$ cat config.mk
export PLATFORM = ihp-sg13g2
export DESIGN_NAME = tt_um_custom_alu
export DESIGN_NICKNAME = d
export VERILOG_FILES = /design/src/rtl/customalu_pkg.sv /design/src/rtl/customalu_core.sv /design/src/rtl/tt_um_custom_alu.sv
export SDC_FILE = /design/constraint.sdc
export NUM_CORES = 1
export LEC_CHECK = 0
export BUFFER_PORTS_ARGS = -buffer_cell sg13g2_buf_2
export CAP_MARGIN = 15
export CORE_MARGIN = 35
export CORE_UTILIZATION = 55
export CTS_CLUSTER_SIZE = 6
export DETAILED_ROUTE_END_ITERATION = 8
export GPL_TIMING_DRIVEN = 0
export HOLD_SLACK_MARGIN = 0.05
export PLACE_DENSITY_LB_ADDON = 0.2
export SYNTH_ARGS = -nofsm -noshare
export SYNTH_HDL_FRONTEND = slang
export SYNTH_SLANG_ARGS = --single-unit
$ cat constraint.sdc
create_clock -name clk -period 7.1 [get_ports clk]
set_input_delay 2.13 -clock clk [delete_from_list [all_inputs] [get_ports clk]]
set_output_delay 2.13 -clock clk [all_outputs]
set_load 0.01 [all_outputs]
$ cat src/rtl/customalu_pkg.sv
// Shared encodings for the custom ALU tile: opcodes, commands, output
// selects, flag bit positions and signed-overflow helpers.
package customalu_pkg;

    typedef enum logic [3:0] {
        OP_ADD  = 4'h0,
        OP_SUB  = 4'h1,
        OP_AND  = 4'h2,
        OP_OR   = 4'h3,
        OP_XOR  = 4'h4,
        OP_NOT  = 4'h5,
        OP_SHL  = 4'h6,
        OP_SHR  = 4'h7,
        OP_ASR  = 4'h8,
        OP_ROL  = 4'h9,
        OP_ROR  = 4'hA,
        OP_MUL  = 4'hB,
        OP_INC  = 4'hC,
        OP_DEC  = 4'hD,
        OP_CMP  = 4'hE,
        OP_PASS = 4'hF
    } op_e;

    typedef enum logic [1:0] {
        CMD_NOP    = 2'b00,
        CMD_LOAD_A = 2'b01,
        CMD_LOAD_B = 2'b10,
        CMD_EXEC   = 2'b11
    } cmd_e;

    typedef enum logic [1:0] {
        SEL_RES_LO = 2'b00,
        SEL_RES_HI = 2'b01,
        SEL_A      = 2'b10,
        SEL_B      = 2'b11
    } sel_e;

    // Flag nibble is {Z,C,N,V}, MSB first.
    localparam int FLAG_Z = 3;
    localparam int FLAG_C = 2;
    localparam int FLAG_N = 1;
    localparam int FLAG_V = 0;

    function automatic logic add_ovf(input logic [7:0] x, input logic [7:0] y,
                                     input logic [7:0] r);
        return (x[7] == y[7]) && (r[7] != x[7]);
    endfunction

    function automatic logic sub_ovf(input logic [7:0] x, input logic [7:0] y,
                                     input logic [7:0] r);
        return (x[7] != y[7]) && (r[7] != x[7]);
    endfunction

endpackage

$ cat src/rtl/customalu_core.sv
// Combinational ALU datapath: computes the next 16-bit result and the
// {Z,C,N,V} flags from the operands, the opcode and the current result.
module customalu_core
    import customalu_pkg::*;
(
    input  logic [7:0]  a,
    input  logic [7:0]  b,
    input  op_e         op,
    input  logic [15:0] res_old,
    output logic [15:0] res,
    output logic [3:0]  flags
);

    logic [8:0]  sum_s;
    logic [8:0]  diff_s;
    logic [8:0]  inc_s;
    logic [8:0]  dec_s;
    logic [15:0] prod_s;
    logic [7:0]  r8_s;
    logic        z_s;
    logic        c_s;
    logic        n_s;
    logic        v_s;

    // Bit 8 of the 9-bit sums is carry out; for the differences it is borrow.
    assign sum_s  = {1'b0, a} + {1'b0, b};
    assign diff_s = {1'b0, a} - {1'b0, b};
    assign inc_s  = {1'b0, a} + 9'd1;
    assign dec_s  = {1'b0, a} - 9'd1;
    assign prod_s = {8'h00, a} * {8'h00, b};

    // Per-opcode 8-bit result, carry and overflow.
    always_comb begin
        r8_s = 8'h00;
        c_s  = 1'b0;
        v_s  = 1'b0;
        case (op)
            OP_ADD: begin
                r8_s = sum_s[7:0];
                c_s  = sum_s[8];
                v_s  = add_ovf(a, b, sum_s[7:0]);
            end
            OP_SUB, OP_CMP: begin
                r8_s = diff_s[7:0];
                c_s  = diff_s[8];
                v_s  = sub_ovf(a, b, diff_s[7:0]);
            end
            OP_AND:  r8_s = a & b;
            OP_OR:   r8_s = a | b;
            OP_XOR:  r8_s = a ^ b;
            OP_NOT:  r8_s = ~a;
            OP_SHL: begin
                r8_s = {a[6:0], 1'b0};
                c_s  = a[7];
            end
            OP_SHR: begin
                r8_s = {1'b0, a[7:1]};
                c_s  = a[0];
            end
            OP_ASR: begin
                r8_s = {a[7], a[7:1]};
                c_s  = a[0];
            end
            OP_ROL: begin
                r8_s = {a[6:0], a[7]};
                c_s  = a[7];
            end
            OP_ROR: begin
                r8_s = {a[0], a[7:1]};
                c_s  = a[0];
            end
            OP_MUL: begin
                r8_s = prod_s[7:0];
                c_s  = |prod_s[15:8];
            end
            OP_INC: begin
                r8_s = inc_s[7:0];
                c_s  = inc_s[8];
                v_s  = add_ovf(a, 8'h01, inc_s[7:0]);
            end
            OP_DEC: begin
                r8_s = dec_s[7:0];
                c_s  = dec_s[8];
                v_s  = sub_ovf(a, 8'h01, dec_s[7:0]);
            end
            OP_PASS: r8_s = b;
            default: begin
                r8_s = 8'h00;
                c_s  = 1'b0;
                v_s  = 1'b0;
            end
        endcase
    end

    // MUL judges Z/N on the full product; CMP keeps the old result.
    always_comb begin
        res = 16'h0000;
        z_s = 1'b0;
        n_s = 1'b0;
        if (op == OP_MUL) begin
            res = prod_s;
            z_s = (prod_s == 16'h0000);
            n_s = prod_s[15];
        end else if (op == OP_CMP) begin
            res = res_old;
            z_s = (r8_s == 8'h00);
            n_s = r8_s[7];
        end else begin
            res = {8'h00, r8_s};
            z_s = (r8_s == 8'h00);
            n_s = r8_s[7];
        end
    end

    assign flags = {z_s, c_s, n_s, v_s};

endmodule

$ cat src/rtl/tt_um_custom_alu.sv
// Tiny Tapeout wrapper for the custom ALU: operand/result/flag registers,
// command decode on uio_in[1:0] and the output-select mux.
module tt_um_custom_alu
    import customalu_pkg::*;
(
    input  logic       clk,
    input  logic       rst_n,
    input  logic       ena,
    input  logic [7:0] ui_in,
    input  logic [7:0] uio_in,
    output logic [7:0] uo_out,
    output logic [7:0] uio_out,
    output logic [7:0] uio_oe
);

    logic [7:0]  a_r;
    logic [7:0]  b_r;
    logic [15:0] res_r;
    logic [3:0]  flags_r;
    logic [15:0] res_next_s;
    logic [3:0]  flags_next_s;
    cmd_e        cmd_s;
    sel_e        sel_s;
    op_e         op_s;
    logic        unused_s;

    assign cmd_s    = cmd_e'(uio_in[1:0]);
    assign sel_s    = sel_e'(uio_in[3:2]);
    assign op_s     = op_e'(ui_in[3:0]);
    assign unused_s = &{1'b0, uio_in[7:4]};

    customalu_core u_core (
        .a       (a_r),
        .b       (b_r),
        .op      (op_s),
        .res_old (res_r),
        .res     (res_next_s),
        .flags   (flags_next_s)
    );

    // Operand, result and flag registers; only EXEC touches result/flags.
    always_ff @(posedge clk or negedge rst_n) begin
        if (!rst_n) begin
            a_r     <= 8'h00;
            b_r     <= 8'h00;
            res_r   <= 16'h0000;
            flags_r <= 4'h0;
        end else if (ena) begin
            case (cmd_s)
                CMD_LOAD_A: a_r <= ui_in;
                CMD_LOAD_B: b_r <= ui_in;
                CMD_EXEC: begin
                    res_r   <= res_next_s;
                    flags_r <= flags_next_s;
                end
                CMD_NOP: begin
                    a_r <= a_r;
                end
                default: begin
                    a_r <= a_r;
                end
            endcase
        end
    end

    // Output byte selection from the held registers.
    always_comb begin
        uo_out = 8'h00;
        case (sel_s)
            SEL_RES_LO: uo_out = res_r[7:0];
            SEL_RES_HI: uo_out = res_r[15:8];
            SEL_A:      uo_out = a_r;
            SEL_B:      uo_out = b_r;
            default:    uo_out = 8'h00;
        endcase
    end

    assign uio_out = {flags_r, 4'h0};
    assign uio_oe  = 8'hF0;

endmodule

==> flow_results.org, run 1 <==
** Global routing
- First-pass GRT wire length :: about 46000 um
- Overall track demand over capacity in global routing :: 0.0859
- The via count of the first global-routing pass was 7008.
- Largest net degree at the start of global routing :: 9
- Number of antenna violations at the first check in global routing :: 0
- For this run the aggregate overflow at the end of global routing stands at 0.

** Place
- Placed Cells incl. Taps :: ~1100
- Placed instance area :: 0.0121 mm^2
- In this run the tool buffered the top-level ports with 22 buffer cells.
- The congestion estimate from routability-driven global placement came to between 0.4 and 0.5.
- Sum of net half-perimeters after detailed placement :: ~25000 um

** Critical path
- The most critical setup path has its endpoint at uo_out[4].
- Setup crit start :: uio_in[2]
- Launch point of the worst reg-to-reg path :: a_r[1]
- Required time at the worst-slack endpoint :: approximately 5000 ps
- The worst setup path is launched from a primary input.
- Flop2flop setup slack :: 3380 ps
- By startpoint and endpoint, the worst setup path is classified as primary input to primary output.
- Reg-to-reg endpoint :: flags_r[2]
- Data on the critical path arrives at its endpoint at between 2000 and 3000 ps.
- In this run the worst path has a maximum fanout of 8.
- The worst setup path is captured at a primary output.
- R2R depth :: 20

** Power and ir drop
- The share of total power dissipated in sequential elements is 0.219.
- The share of total power dissipated in combinational logic is 0.682.
- Pwr/cell area :: about 130 mW/mm^2
- Of the total power, the share spent switching nets is 0.452.
- Worst IR drop on VDD :: roughly 2100 uV
- In this run the power spent charging and discharging nets is 704 uW.
- Cell internal power was estimated by the tool at 853 uW.
- Summed over all cells, the static leakage comes to roughly 530 nW.
- Of the total power, the clock network draws 0.099.

** Logic synthesis
- Number of instances in the synthesized netlist :: 974
- Measured against the total synthesized area, the mux share comes to 0.0557.
- Average cell area after synthesis :: approximately 12 um^2
- The post-synthesis compound-gate area fraction came to 0.241.
- Post-synthesis xor/xnor area fraction :: 0.135
- The synthesized netlist contains 37 unique library cells.
- Summing every instance area after synthesis gives ~0.011 mm^2.
- For this run, the number of Yosys warnings is 1.
- Simple logic cell fraction of the synthesized area :: 0.309
- After synthesis, the largest family of logic cells by area is simple AND/OR/NAND/NOR gates.
- Number of flip-flops and latches in the synthesized netlist :: 36
- Of the synthesized area, sequential elements account for 0.155.

** Clocking
- Clock tree buffer depth :: 2
- Clock-pin slew was measured on the worst setup and hold paths at roughly 30 ps.
- The clock reaches the later pin of the worst-skew pair after between 150 and 200 ps.
- Clock tree from TritonCTS :: done
- Clk sinks :: 36
- Hold Buf Count CTS :: 0
- Clock Tree Root :: buf_8
- The H-tree generated during clock tree synthesis spans 3 levels.
- Post-cts repair resize count :: 0
- In this run the post-CTS setup repair buffer count came out at 0.
- Number of buffers created by CTS :: 9

** Floorplan
- In this run the core area contains 37 standard-cell rows.
- From left edge to right edge, the die measures approximately 210 um.
- Total Die Area :: 0.0457 mm^2
- Starting density of the core :: 0.566
- Area of the core :: between 0.02 and 0.025 mm^2
- During tapcell insertion the tool placed 0 well taps.
- In this run the vertical extent of the chip is 214 um.
- 43 I/O pins were placed.

** Hold path
- Hold crit path type :: register to register

** Layout
- Share of cells above drive strength 1 :: 0.0682
- Layout-stage area growth over the synthesis result :: 8.67%
- The library cells used most frequently in the layout, excluding fill and tap cells, are buf_1, nand2_1, o21ai_1, xnor2_1, nor2_1.
- Most common cell after layout, fill and taps aside :: buf_1
- Number of diodes :: 0
- Summing all non-filler instances in the final layout gives an area of about 0.012 mm^2.
- The finished layout holds about 1100 standard cells, fillers aside.
- Filler cells :: roughly 1200
- The final layout contains around 1100 nets.

** Timing
- Setup repair after global routing left no endpoint under its margin.
- The number of max-fanout violations in the final report is 0.
- Setup violations remaining at the end of the flow were counted as 0.
- Maximum operating frequency :: 200 MHz
- Final critical path time including I/O delays and setup :: 5000 ps
- The total count of max-transition violations in the final report was 0.
- Across the routed clock network, the largest skew measured is 4.16 ps.
- Worst slew margin relative to its limit :: 0.801
- Setup Total Neg Slack :: 0 ps
- Worst-Margin Slew :: ~500 ps
- Final cycle utilization of the critical path :: 0.705
- Fin. Hold Viols :: 0

** Detailed routing
- The count of nets left with antenna violations once routing finished came out at 0.
- The first routing iteration left approximately 560 violations.
- For this run, design rule violations remaining after detail routing come to 0.
- Routed wire length per instance :: ~27 um
- Number of optimization iterations in the first detailed-route pass :: 5
- Dividing the detail-routed via count by the number of cells gives slightly below 7.
- Via count :: about 7400
- Wires add up to just under 30000 um.

** Outcome
- The run finished with clean final reports.

** Job
- Count of maximum capacitance violations :: 0
metal layers:
layer / share of wire / vias up / wire length (um) / global-route usage
Metal1: - / 3612 / - / -
Metal2: 0.48 / 3361 / 14300 / 0.212
Metal3: 0.42 / 377 / 12400 / 0.129
Metal4: 0.10 / 11 / 2970 / 0.0123
Metal5: 0.0029 / - / 86 / 0
worst max-delay path, stage by stage:
cell	delay (ps)
buf_1	300
mux4_1	340
buf_2	100
sequential cells by signal, indices dropped and copies added, names as in the netlist:
register  count
a_r           8
b_r           8
flags_r       4
res_r        16
layout make-up:
cell class	instances	area (um^2)	share of cell area
multi-input cells	809	8420	0.682
tie cells	12	87.1	0.00705
flip-flops and latches	36	1760	0.143
inverters	27	147	0.0119
plain buffers	100	1020	0.0825
clock inverters	4	21.8	0.00176
clock buffers	9	212	0.0172
repair buffers	88	679	0.0549
metrics by stage:
step | hold WS [ps] | power [mW] | setup WS [ps] | util
floorplan | 262 | 1.13 | 2250 | -
global placement | 271 | 1.35 | 2080 | 0.580
detailed placement | 278 | 1.38 | 2090 | 0.604
CTS | 286 | 1.54 | 2090 | 0.615
global route | 302 | 1.67 | 2070 | 0.615
finish | 281 | 1.56 | 2100 | 0.615
synth_stat cells:
master	n	share of area
buf_8	11	0.023
nand2b_1	20	0.016
or4_1	2	0.0026
buf_1	70	0.045
and3_1	7	0.0078
nand3_1	28	0.022
nand4_1	20	0.019
mux4_1	9	0.030
nor2_2	4	0.0038
a221oi_1	23	0.029
and2_1	23	0.018
tiehi	1	0.00064
nor2b_1	21	0.017
xor2_1	30	0.038
buf_16	1	0.0040
mux2_1	16	0.026
nand3b_1	7	0.0078
or3_1	6	0.0067
a22oi_1	35	0.033
nor4_1	8	0.0077
a21oi_1	62	0.049
inv_1	27	0.013
a21oi_2	1	0.0013
a21o_1	24	0.027
nor3_2	2	0.0029
o21ai_1	126	0.10
buf_4	8	0.010
buf_2	10	0.0080
and4_1	5	0.0064
nor2_1	72	0.046
nor3_1	25	0.020
nand2_2	6	0.0057
xnor2_1	76	0.097
tielo	1	0.00064
dfrbpq_1	36	0.16
nand2_1	134	0.086
or2_1	17	0.014
power by group through the flow:
stage          Sequential (mW)  Combinational, mW  Clock [mW]
2_1_floorplan            0.340              0.793           0
4_1_cts                  0.341               1.05       0.155
6_report                 0.341               1.06       0.154
5_1_grt                  0.344               1.16       0.163
3_5_place_dp             0.343               1.04           0
3_3_place_gp             0.342               1.01           0
cells by family (layout without fill, tap and decap cells):
kind of cell    count (synthesis)  after routing
other cells                     2             12
buf+inv                       127            228
flops                          36             36
simple gates                  407            407
compound gates                271            271
mux                            25             25
xor+xnor                      106            106
how the worst min path moves through the flow:
stage / cells after the start / slack, ps / end / startpoint
finish: 2 / 280 / flags_r[0] / flags_r[0]
global route: 2 / 300 / res_r[2] / res_r[2]
CTS: 2 / 290 / flags_r[0] / flags_r[0]
detailed placement: 2 / 280 / flags_r[0] / flags_r[0]
global placement: 2 / 270 / res_r[4] / res_r[4]
floorplan: 2 / 260 / res_r[10] / res_r[10]
(Power assumes the default switching activity.)
==> inputs of run 2 (changes only) <==
--- a/config.mk
+++ b/config.mk
@@ -5,6 +5,7 @@
 export SDC_FILE = /design/constraint.sdc
 export NUM_CORES = 1
 export LEC_CHECK = 0
+export ABC_AREA = 1
 export BUFFER_PORTS_ARGS = -buffer_cell sg13g2_buf_2
 export CAP_MARGIN = 15
 export CORE_MARGIN = 35
==> constraint.sdc (replaced) <==
create_clock -name clk -period 4.1 [get_ports clk]
set_input_delay 1.23 -clock clk [delete_from_list [all_inputs] [get_ports clk]]
set_output_delay 1.23 -clock clk [all_outputs]
set_load 0.01 [all_outputs]
==> run 2 against run 1 <==
Global-route usage is 1.2 points lower. Sequential share of layout area up 2.5 points. Final cell count fell by 5.7%. Register-to-register slack lost 2300 ps. Critical path type unchanged. Largest power group unchanged. Total power up 19%.
==> flow_results.org, run 2 <==
** Timing
- In the final timing run, aggregate negative setup slack is 0 ps.
- For this run, the top clock speed supported by timing is approximately 320 MHz.
- Worst-Margin Slew :: around 430 ps
- The number of max-fanout violations in the final report was 0.
- Setup repair after global routing left no endpoint under its margin.
- Worst slew margin relative to its limit :: 0.827
- Setup violations remaining at the end of the flow were counted as 0.
- Number of max-slew violations in the final report :: 0
- Clock tree skew after final layout :: a little over 10 ps
- Final hold analysis gives a worst-case slack of 293 ps.
- The number of hold-slack violations in the final timing report was 0.
- For the finished layout, the period the worst path requires is roughly 3100 ps.
- Final cycle utilization of the critical path :: 0.768

** Clocking
- Post-CTS Setup Repair Bufs :: 0
- CTS H-tree lvls :: 3
- Clock tree synthesis found a total of 36 sinks.
- Hold Buf Count CTS :: 0
- Clock tree buffer depth :: 2
- Clock Latency Late Sink :: 240 ps
- Buffers inserted during clock tree synthesis total 9.
- Clock tree from TritonCTS :: done
- Clock edge transition at the registers on the reported setup and hold paths :: approximately 40 ps
- Clock Tree Root :: buf_4
- After clock tree synthesis, the repair step resized 0 gates.

** Detailed routing
- Number of routed nets with antenna violations :: 0
- The detailed router finished its first iteration with 397 violations.
- Overall routed net length :: between 20000 and 25000 um
- Across all layers, the routed design uses approximately 6000 vias.
- Number of optimization iterations in the first detailed-route pass :: 5
- Remaining DRCs :: 0
- Routed wire length per instance :: 22.8 um
- Via-to-Cell Ratio :: 6.01

** Hold path
- The tightest min-delay check is of the register to register type.

** Layout
- Summing all multi-input logic gate instances after layout gives 0.00669 mm^2.
- The library cells used most frequently in the layout, excluding fill and tap cells, are nand2_1, inv_1, nor2_1, nand3_1, buf_1.
- Number of diodes :: 0
- The register with the most flip-flops in the layout has 16 of them.
- Counting the fill cells in the layout gives around 1100.
- Share of cells above drive strength 1 :: 0.0997
- After routing the design area is 0.0105 mm^2.
- Excluding fillers, the count of instances in the completed layout stands at ~1000.
- Register cell area after layout :: 0.00176 mm^2
- Top Registers :: res_r (16), a_r (8), b_r (8)
- Layout-stage area growth over the synthesis result :: 6.76%
- The library cell used most frequently in the layout, excluding fill and tap cells, is nand2_1.
- Register ranked first by flip-flop count :: res_r
- After the last flow step, the layout net total stands at 1040.

** Place
- Once placement finished, the instance area stood at 0.0103 mm^2.
- Sum of net half-perimeters after detailed placement :: 19400 um
- At the end of routability-driven placement, the weighted congestion stood at around 0.49.
- Counting tap cells, the placed design contains a total of approximately 1000 instances.
- In this run the tool buffered the top-level ports with 26 buffer cells.

** Logic synthesis
- After synthesis, the netlist uses 35 different library cells.
- Average cell area after synthesis :: 10.4 um^2
- The share of synthesized area in the top cell type comes to 0.180.
- Top area cells in the synthesized netlist :: dfrbpq_1, nand2_1, inv_1, nand3_1, nor2_1
- The commonest cells after synthesis are nand2_1, inv_1, nor2_1.
- Summing every instance area after synthesis gives around 0.0098 mm^2.
- Post-synthesis sequential area ratio :: 0.180
- In the synthesized netlist the dominant register cell turns out to be dfrbpq_1.
- After synthesis the netlist holds a flip-flop and latch count of 36.
- Of all cell types, the one taking the most synthesized area is dfrbpq_1.
- In the post-synthesis netlist, the cell with the most instances is nand2_1.
- Synthesis produced a netlist whose cell count is 946.
- Synth Warn # :: 1

** Global routing
- Vias in the first global route :: around 5800
- Number of antenna violations at the first check in global routing :: 0
- Entering global routing, the biggest net connects 9 pins.
- For this run, the total global-route usage over all layers was measured as 0.0740.
- For this run the aggregate overflow at the end of global routing stands at 0.
- The first global-routing pass estimated approximately 36000 um of wire.

** Critical path
- The critical path crosses 5 cells after its start point.
- The worst register-to-register path ends at flags_r[3].
- STA classifies the critical path startpoint as a primary input.
- Arrival time at the worst endpoint :: between 1500 and 2000 ps
- Worst path max stage delay :: between 200 and 300 ps
- Data on the critical path is required at its endpoint by between 2000 and 3000 ps.
- In this run the worst setup path begins at uio_in[2].
- STA classifies the critical path endpoint as a primary output.
- Along the worst path, the maximum fanout reaches 8.
- The setup check on the worst reg-to-reg path leaves a slack of 1030 ps.
- The largest individual stage delay along the critical path comes from the cell nor2_1.
- Cell repeated most along the worst path :: buf_2
- Cell-by-cell trace of the critical path :: buf_2 > nor2_1 > a22oi_1 > nand3_1 > buf_2
- R2R depth :: 27
- Largest delay contributor family on the critical path :: simple AND/OR/NAND/NOR gates
- Crit path capture :: uo_out[3]
- Launch point of the worst reg-to-reg path :: b_r[1]
- The critical path contains buffers and inverters numbering 2 combined.
- Class of the most critical setup path :: primary input to primary output

** Floorplan
- In this run the standard cell core region covers about 0.017 mm^2.
- Tap cell count :: 0
- After floorplanning, the core was divided into 34 placement rows.
- For this configuration, the core starts out at a cell density of 0.573.
- Measured along the y axis, the die boundary spans between 200 and 250 um.
- Measured along the x axis, the die boundary spans a little over 200 um.
- Pin placement for this block handled 43 I/O pins.
- The die covers roughly 0.041 mm^2.

** Power and ir drop
- The share of total power dissipated in combinational logic is 0.585.
- Net switching component of the power :: roughly 800 uW
- Worst IR drop on VDD :: 8150 uV
- Of the total power, the clock network draws 0.101.
- Sequential Power Share :: 0.315
- Switching Share :: 0.421
- Pwr/cell area :: roughly 180 mW/mm^2
- P_int :: 1.08 mW
- For this design the static power due to leakage is 444 nW.

** Job
- Count of maximum capacitance violations :: 0

** Outcome
- The run finished with clean final reports.
run 2: cell count changes after synthesis, sizes merged, moves of 33 or more:
cell | previous run | this run
o21ai | 126 | 55
nand3 | 28 | 76
inv | 27 | 142
xnor2 | 76 | 43
buf | 100 | 50
nand2 | 140 | 245
run 2: cell type report:
cell class / instances / area share
Multi-Input combinational cell: 716 / 0.638
Sequential cell: 36 / 0.168
Inverter: 142 / 0.0742
Buffer: 50 / 0.0547
Timing Repair Buffer: 54 / 0.0419
Clock buffer: 9 / 0.0125
Tie cell: 12 / 0.00831
Clock inverter: 4 / 0.00208
run 2: routing by layer:
| layer | part of all wire | wire [um] | track usage | up-vias |
|---|---|---|---|---|
| Metal5 | 0.0011 | 26 | 0 | - |
| Metal4 | 0.069 | 1610 | 0.00352 | 4 |
| Metal3 | 0.45 | 10400 | 0.119 | 234 |
| Metal2 | 0.48 | 11300 | 0.180 | 2743 |
| Metal1 | - | - | - | 3164 |
run 2: worst register-to-register path, stage delays in order (launching register included):
cell and delay, ps:
dfrbpq_1 240, buf_4 140, buf_1 220, nand2_1 190, xnor2_1 140, xnor2_1 140
inv_1 70, nor2_1 70, inv_1 60, nor2_1 140, a21oi_1 140, o21ai_1 200
nand2_1 100, nand2_2 60, nand2_2 50, nand2_2 50, nand2_2 50, nand2_2 40
nand2_2 50, nand2_2 50, nand2_2 70, nand2_2 60, nand3_1 80, nand2_1 50
nand2_2 50, xnor2_1 170, nand3_1 180, a21oi_2 90
run 2: through the flow:
stage	worst slack, ps	power, mW	util
3_5_place_dp	838	1.67	0.602
3_3_place_gp	904	1.63	0.591
2_1_floorplan	1280	1.42	-
6_report	951	1.86	0.611
5_1_grt	692	2.00	0.611
4_1_cts	960	1.85	0.611
run 2: logic make-up after synthesis:
kind of cell,after synthesis,share of synthesized area
compound gates,147,0.149
xor+xnor,75,0.111
buf+inv,192,0.138
flops,36,0.180
mux,7,0.0129
other cells,2,0.00148
simple gates,487,0.408
run 2: worst min-delay path by stage:
stage,slack [ps],to,start,depth (start not counted)
detailed placement,290,flags_r[0],flags_r[0],2
CTS,300,flags_r[0],flags_r[0],2
global placement,280,flags_r[0],flags_r[0],2
global route,310,flags_r[0],flags_r[0],2
floorplan,270,res_r[11],res_r[11],2
finish,290,flags_r[0],flags_r[0],2
run 2: power by group through the flow:
| stage | registers [mW] | clock network [mW] | logic (mW) |
|---|---|---|---|
| 2_1_floorplan | 0.585 | 0 | 0.833 |
| 3_3_place_gp | 0.588 | 0 | 1.04 |
| 3_5_place_dp | 0.590 | 0 | 1.08 |
| 4_1_cts | 0.584 | 0.184 | 1.08 |
| 5_1_grt | 0.589 | 0.199 | 1.21 |
| 6_report | 0.585 | 0.187 | 1.09 |
==> inputs of run 3 (changes only) <==
--- a/config.mk
+++ b/config.mk
@@ -5,7 +5,7 @@
 export SDC_FILE = /design/constraint.sdc
 export NUM_CORES = 1
 export LEC_CHECK = 0
-export ABC_AREA = 1
+export ABC_AREA = 0
 export BUFFER_PORTS_ARGS = -buffer_cell sg13g2_buf_2
 export CAP_MARGIN = 15
 export CORE_MARGIN = 35
==> constraint.sdc (replaced) <==
create_clock -name clk -period 2.7 [get_ports clk]
set_input_delay 0.81 -clock clk [delete_from_list [all_inputs] [get_ports clk]]
set_output_delay 0.81 -clock clk [all_outputs]
set_load 0.01 [all_outputs]
==> run 3 against run 2 <==
Design area is 37% higher. Global-route usage increased by 2.4 points. Sequential cell count did not move. Wire length rose by 49%. Register-to-register slack worse by 1400 ps. The run now ends with setup timing unresolved. Critical path depth grew 21. Hold slack worse by 8.2 ps. Non-clock buffer count grew 266. Clock power is 120% higher. Worst setup slack worse by 1300 ps. Critical endpoint is now res_r[15].
==> flow_results.org, run 3 (same netlist as run 1, synthesis figures left out) <==
** Outcome
- Result of the run :: complete, but fails checks
- The checks that failed: setup timing.

** Layout
- NumNets Final :: approximately 1300
- The register with the most flip-flops in the layout has 16 of them.
- The top cell types in the final layout, fill and taps aside, are buf_1, o21ai_1, nand2_1, xnor2_1, nor2_1.
- The repair_antennas step left the layout with diodes totalling 0.
- From synthesis to final layout, the design area changed by 26.7%.
- res_r holds more flip-flops than any other register.
- Once layout is done, the placed cells without fillers occupy 0.0144 mm^2.
- Share of cells above drive strength 1 :: 0.133
- Leaving out fill and tap cells, the most frequent cell in the layout is buf_1.
- Top Registers :: res_r (16), a_r (8), b_r (8)

** Detailed routing
- Number of optimization iterations in the first detailed-route pass :: 5
- The first routing iteration left around 900 violations.
- Once detail routing completed, the nets flagged for antenna violations numbered 0.
- After detailed routing, the average wire length per cell comes to ~27 um.
- In the routed design, unresolved DRC markers number 0.
- Via count :: ~8500
- Via-to-Cell Ratio :: around 6.7
- The routed design has 34800 um of wire.

** Clocking
- At the later pin of the worst-skew pair, clock insertion delay measures 180 ps.
- Clock tree buffer depth :: 2
- CTS H-tree lvls :: 3
- Clock edge transition at the registers on the reported setup and hold paths :: ~30 ps
- Number of buffers created by CTS :: 9
- TritonCTS built the clock tree.
- Clk sinks :: 36
- Clock tree synthesis selected as its root buffer the cell buf_8.

** Global routing
- First-pass GRT wire length :: roughly 53000 um
- Largest net degree at the start of global routing :: 9
- Number of antenna violations at the first check in global routing :: 0
- Total gr overflow :: 0
- Overall track demand over capacity in global routing :: 0.0982
- Vias in the first global route :: 7856

** Timing
- At the pin with the least slew margin, the transition time is between 500 and 600 ps.
- Derived from the worst setup path, the maximum achievable clock frequency is between 300 and 400 MHz.
- Pins over their fanout limit :: 0
- Setup violations remaining at the end of the flow were counted as 8.
- Min Hold Slack :: between 200 and 300 ps
- Dividing the final minimum period by the clock period gives 1.13.
- Worst-case setup margin in the final layout :: -362 ps
- In this run the tightest slew margin relative to its limit is 0.797.
- For the final routed database, the setup TNS stands at -1810 ps.
- Number of max-slew violations in the final report :: 0
- Final critical path time including I/O delays and setup :: between 3000 and 4000 ps
- Fin. Hold Viols :: 0
- Clock skew on the completed layout was measured at around 5.7 ps.
- Unrepaired setup endpoints after global routing :: yes

** Floorplan
- Tap cell count :: 0
- Measured along the x axis, the die boundary spans between 200 and 250 um.
- The floorplan step defined a die boundary enclosing roughly 0.046 mm^2.
- Measured along the y axis, the die boundary spans 214 um.
- The initial utilization of the core area, before any placement, comes to 0.566.
- Std-Cell Rows :: 37
- The total area inside the core boundary comes to 0.0201 mm^2.
- In this run the count of I/O pins placed on the die edge is 43.

** Place
- Buffers placed on the I/O ports in this run total 22.
- Placed instance area :: 0.0121 mm^2
- Sum of net half-perimeters after detailed placement :: around 25000 um
- RD Place Congestion :: approximately 0.50

** Critical path
- The critical path is of the register to register type.
- The worst setup path is captured at a register.
- Required time at the worst-slack endpoint :: roughly 2700 ps
- Flop2flop setup slack :: -360 ps
- Arrival time at the worst endpoint :: about 3100 ps
- STA classifies the critical path startpoint as a register.
- In this run the critical register-to-register path is captured at res_r[15].
- R2R depth :: 26
- Of all nets on the critical path, the largest fanout is 8.
- Launch point of the worst reg-to-reg path :: a_r[1]

** Power and ir drop
- Static power due to leakage :: ~440 nW
- Across the VDD grid, the largest voltage drop is between 8000 and 9000 uV.
- Dividing total power by cell area gives a power density of between 300 and 400 mW/mm^2.

** Hold path
- Hold crit path type :: register to register
- The worst hold path begins at flags_r[0].
- Worst Hold Path Cells :: 2
- Worst Hold End :: flags_r[0]

** Job
- The tool flagged a number of max-cap violations equal to 0.
run 3: changes by cell type in the layout (fill, tap and decap cells not counted), moves of 21 or more:
cell and delta:
nor2_1 -27, o21ai_1 +71, nand3_1 -48, buf_2 +21, buf_1 +220, xnor2_1 +33
nand2_1 -97, buf_8 +25, inv_1 -114
run 3: metal layers:
layer / GRT usage / up-vias / wire length [um]
Metal2: 0.247 / 3858 / 16100
Metal4: 0.0250 / 14 / 5260
Metal5: 0 / - / 76
Metal3: 0.135 / 653 / 13400
Metal1: - / 3974 / -
run 3: final cells by class:
class / count / area [um^2]
plain buffers: 91 / 1000
clock buffers: 9 / 212
clock inverters: 4 / 21.8
fillers: 1033 / 5670
inverters: 27 / 154
multi-input cells: 809 / 8620
flip-flops and latches: 36 / 1780
tie cells: 12 / 87.1
repair buffers: 279 / 2520
run 3: how the worst max path moves through the flow:
stage                      start    endpoint  slack, ps
after floorplan           b_r[3]  flags_r[2]        200
after global placement    a_r[1]  flags_r[2]       -520
after detailed placement  a_r[1]  flags_r[2]       -990
after CTS                 a_r[1]  flags_r[2]       -110
after global routing      a_r[1]  flags_r[2]       -570
final                     a_r[1]   res_r[15]       -360
run 3: metrics by stage:
stage | total power, mW | util | setup slack (ps) | instances
6_report | 4.83 | 0.717 | -362 | 1267
5_1_grt | 5.14 | 0.717 | -573 | 1267
4_1_cts | 4.53 | 0.701 | -107 | 1241
3_5_place_dp | 3.64 | 0.604 | -989 | 1072
3_3_place_gp | 3.54 | 0.580 | -517 | 1006
2_1_floorplan | 2.98 | - | 198 | 984
run 3: critical path, cell delays in order, from the launching register on:
cell	delay [ps]
dfrbpq_1	180
buf_8	80
buf_16	80
buf_16	70
buf_16	70
nand2_1	50
xor2_1	110
buf_2	120
nand3_1	90
a21oi_1	100
o21ai_1	120
buf_1	100
nor3_2	150
buf_1	120
nor2_2	50
a221oi_1	180
a221oi_1	70
buf_2	110
nor3_2	200
o21ai_1	150
buf_2	120
a22oi_1	120
buf_1	100
o21ai_1	70
a21o_1	160
buf_1	90
o21ai_1	80
run 3: power breakdown:
part           switching [mW]  total (mW)  internal, mW
clock network           0.160       0.409         0.249
registers              0.0491       0.912         0.863
logic                    1.95        3.50          1.55
total                    2.16        4.83          2.66
run 3: timing repair:
action                                  4_1_cts  5_1_grt
setup buffers                               165       49
gates resized for setup                     115       30
pin swaps                                    85       37
endpoints found under the setup margin       14       16
hold buffers                                  0        0
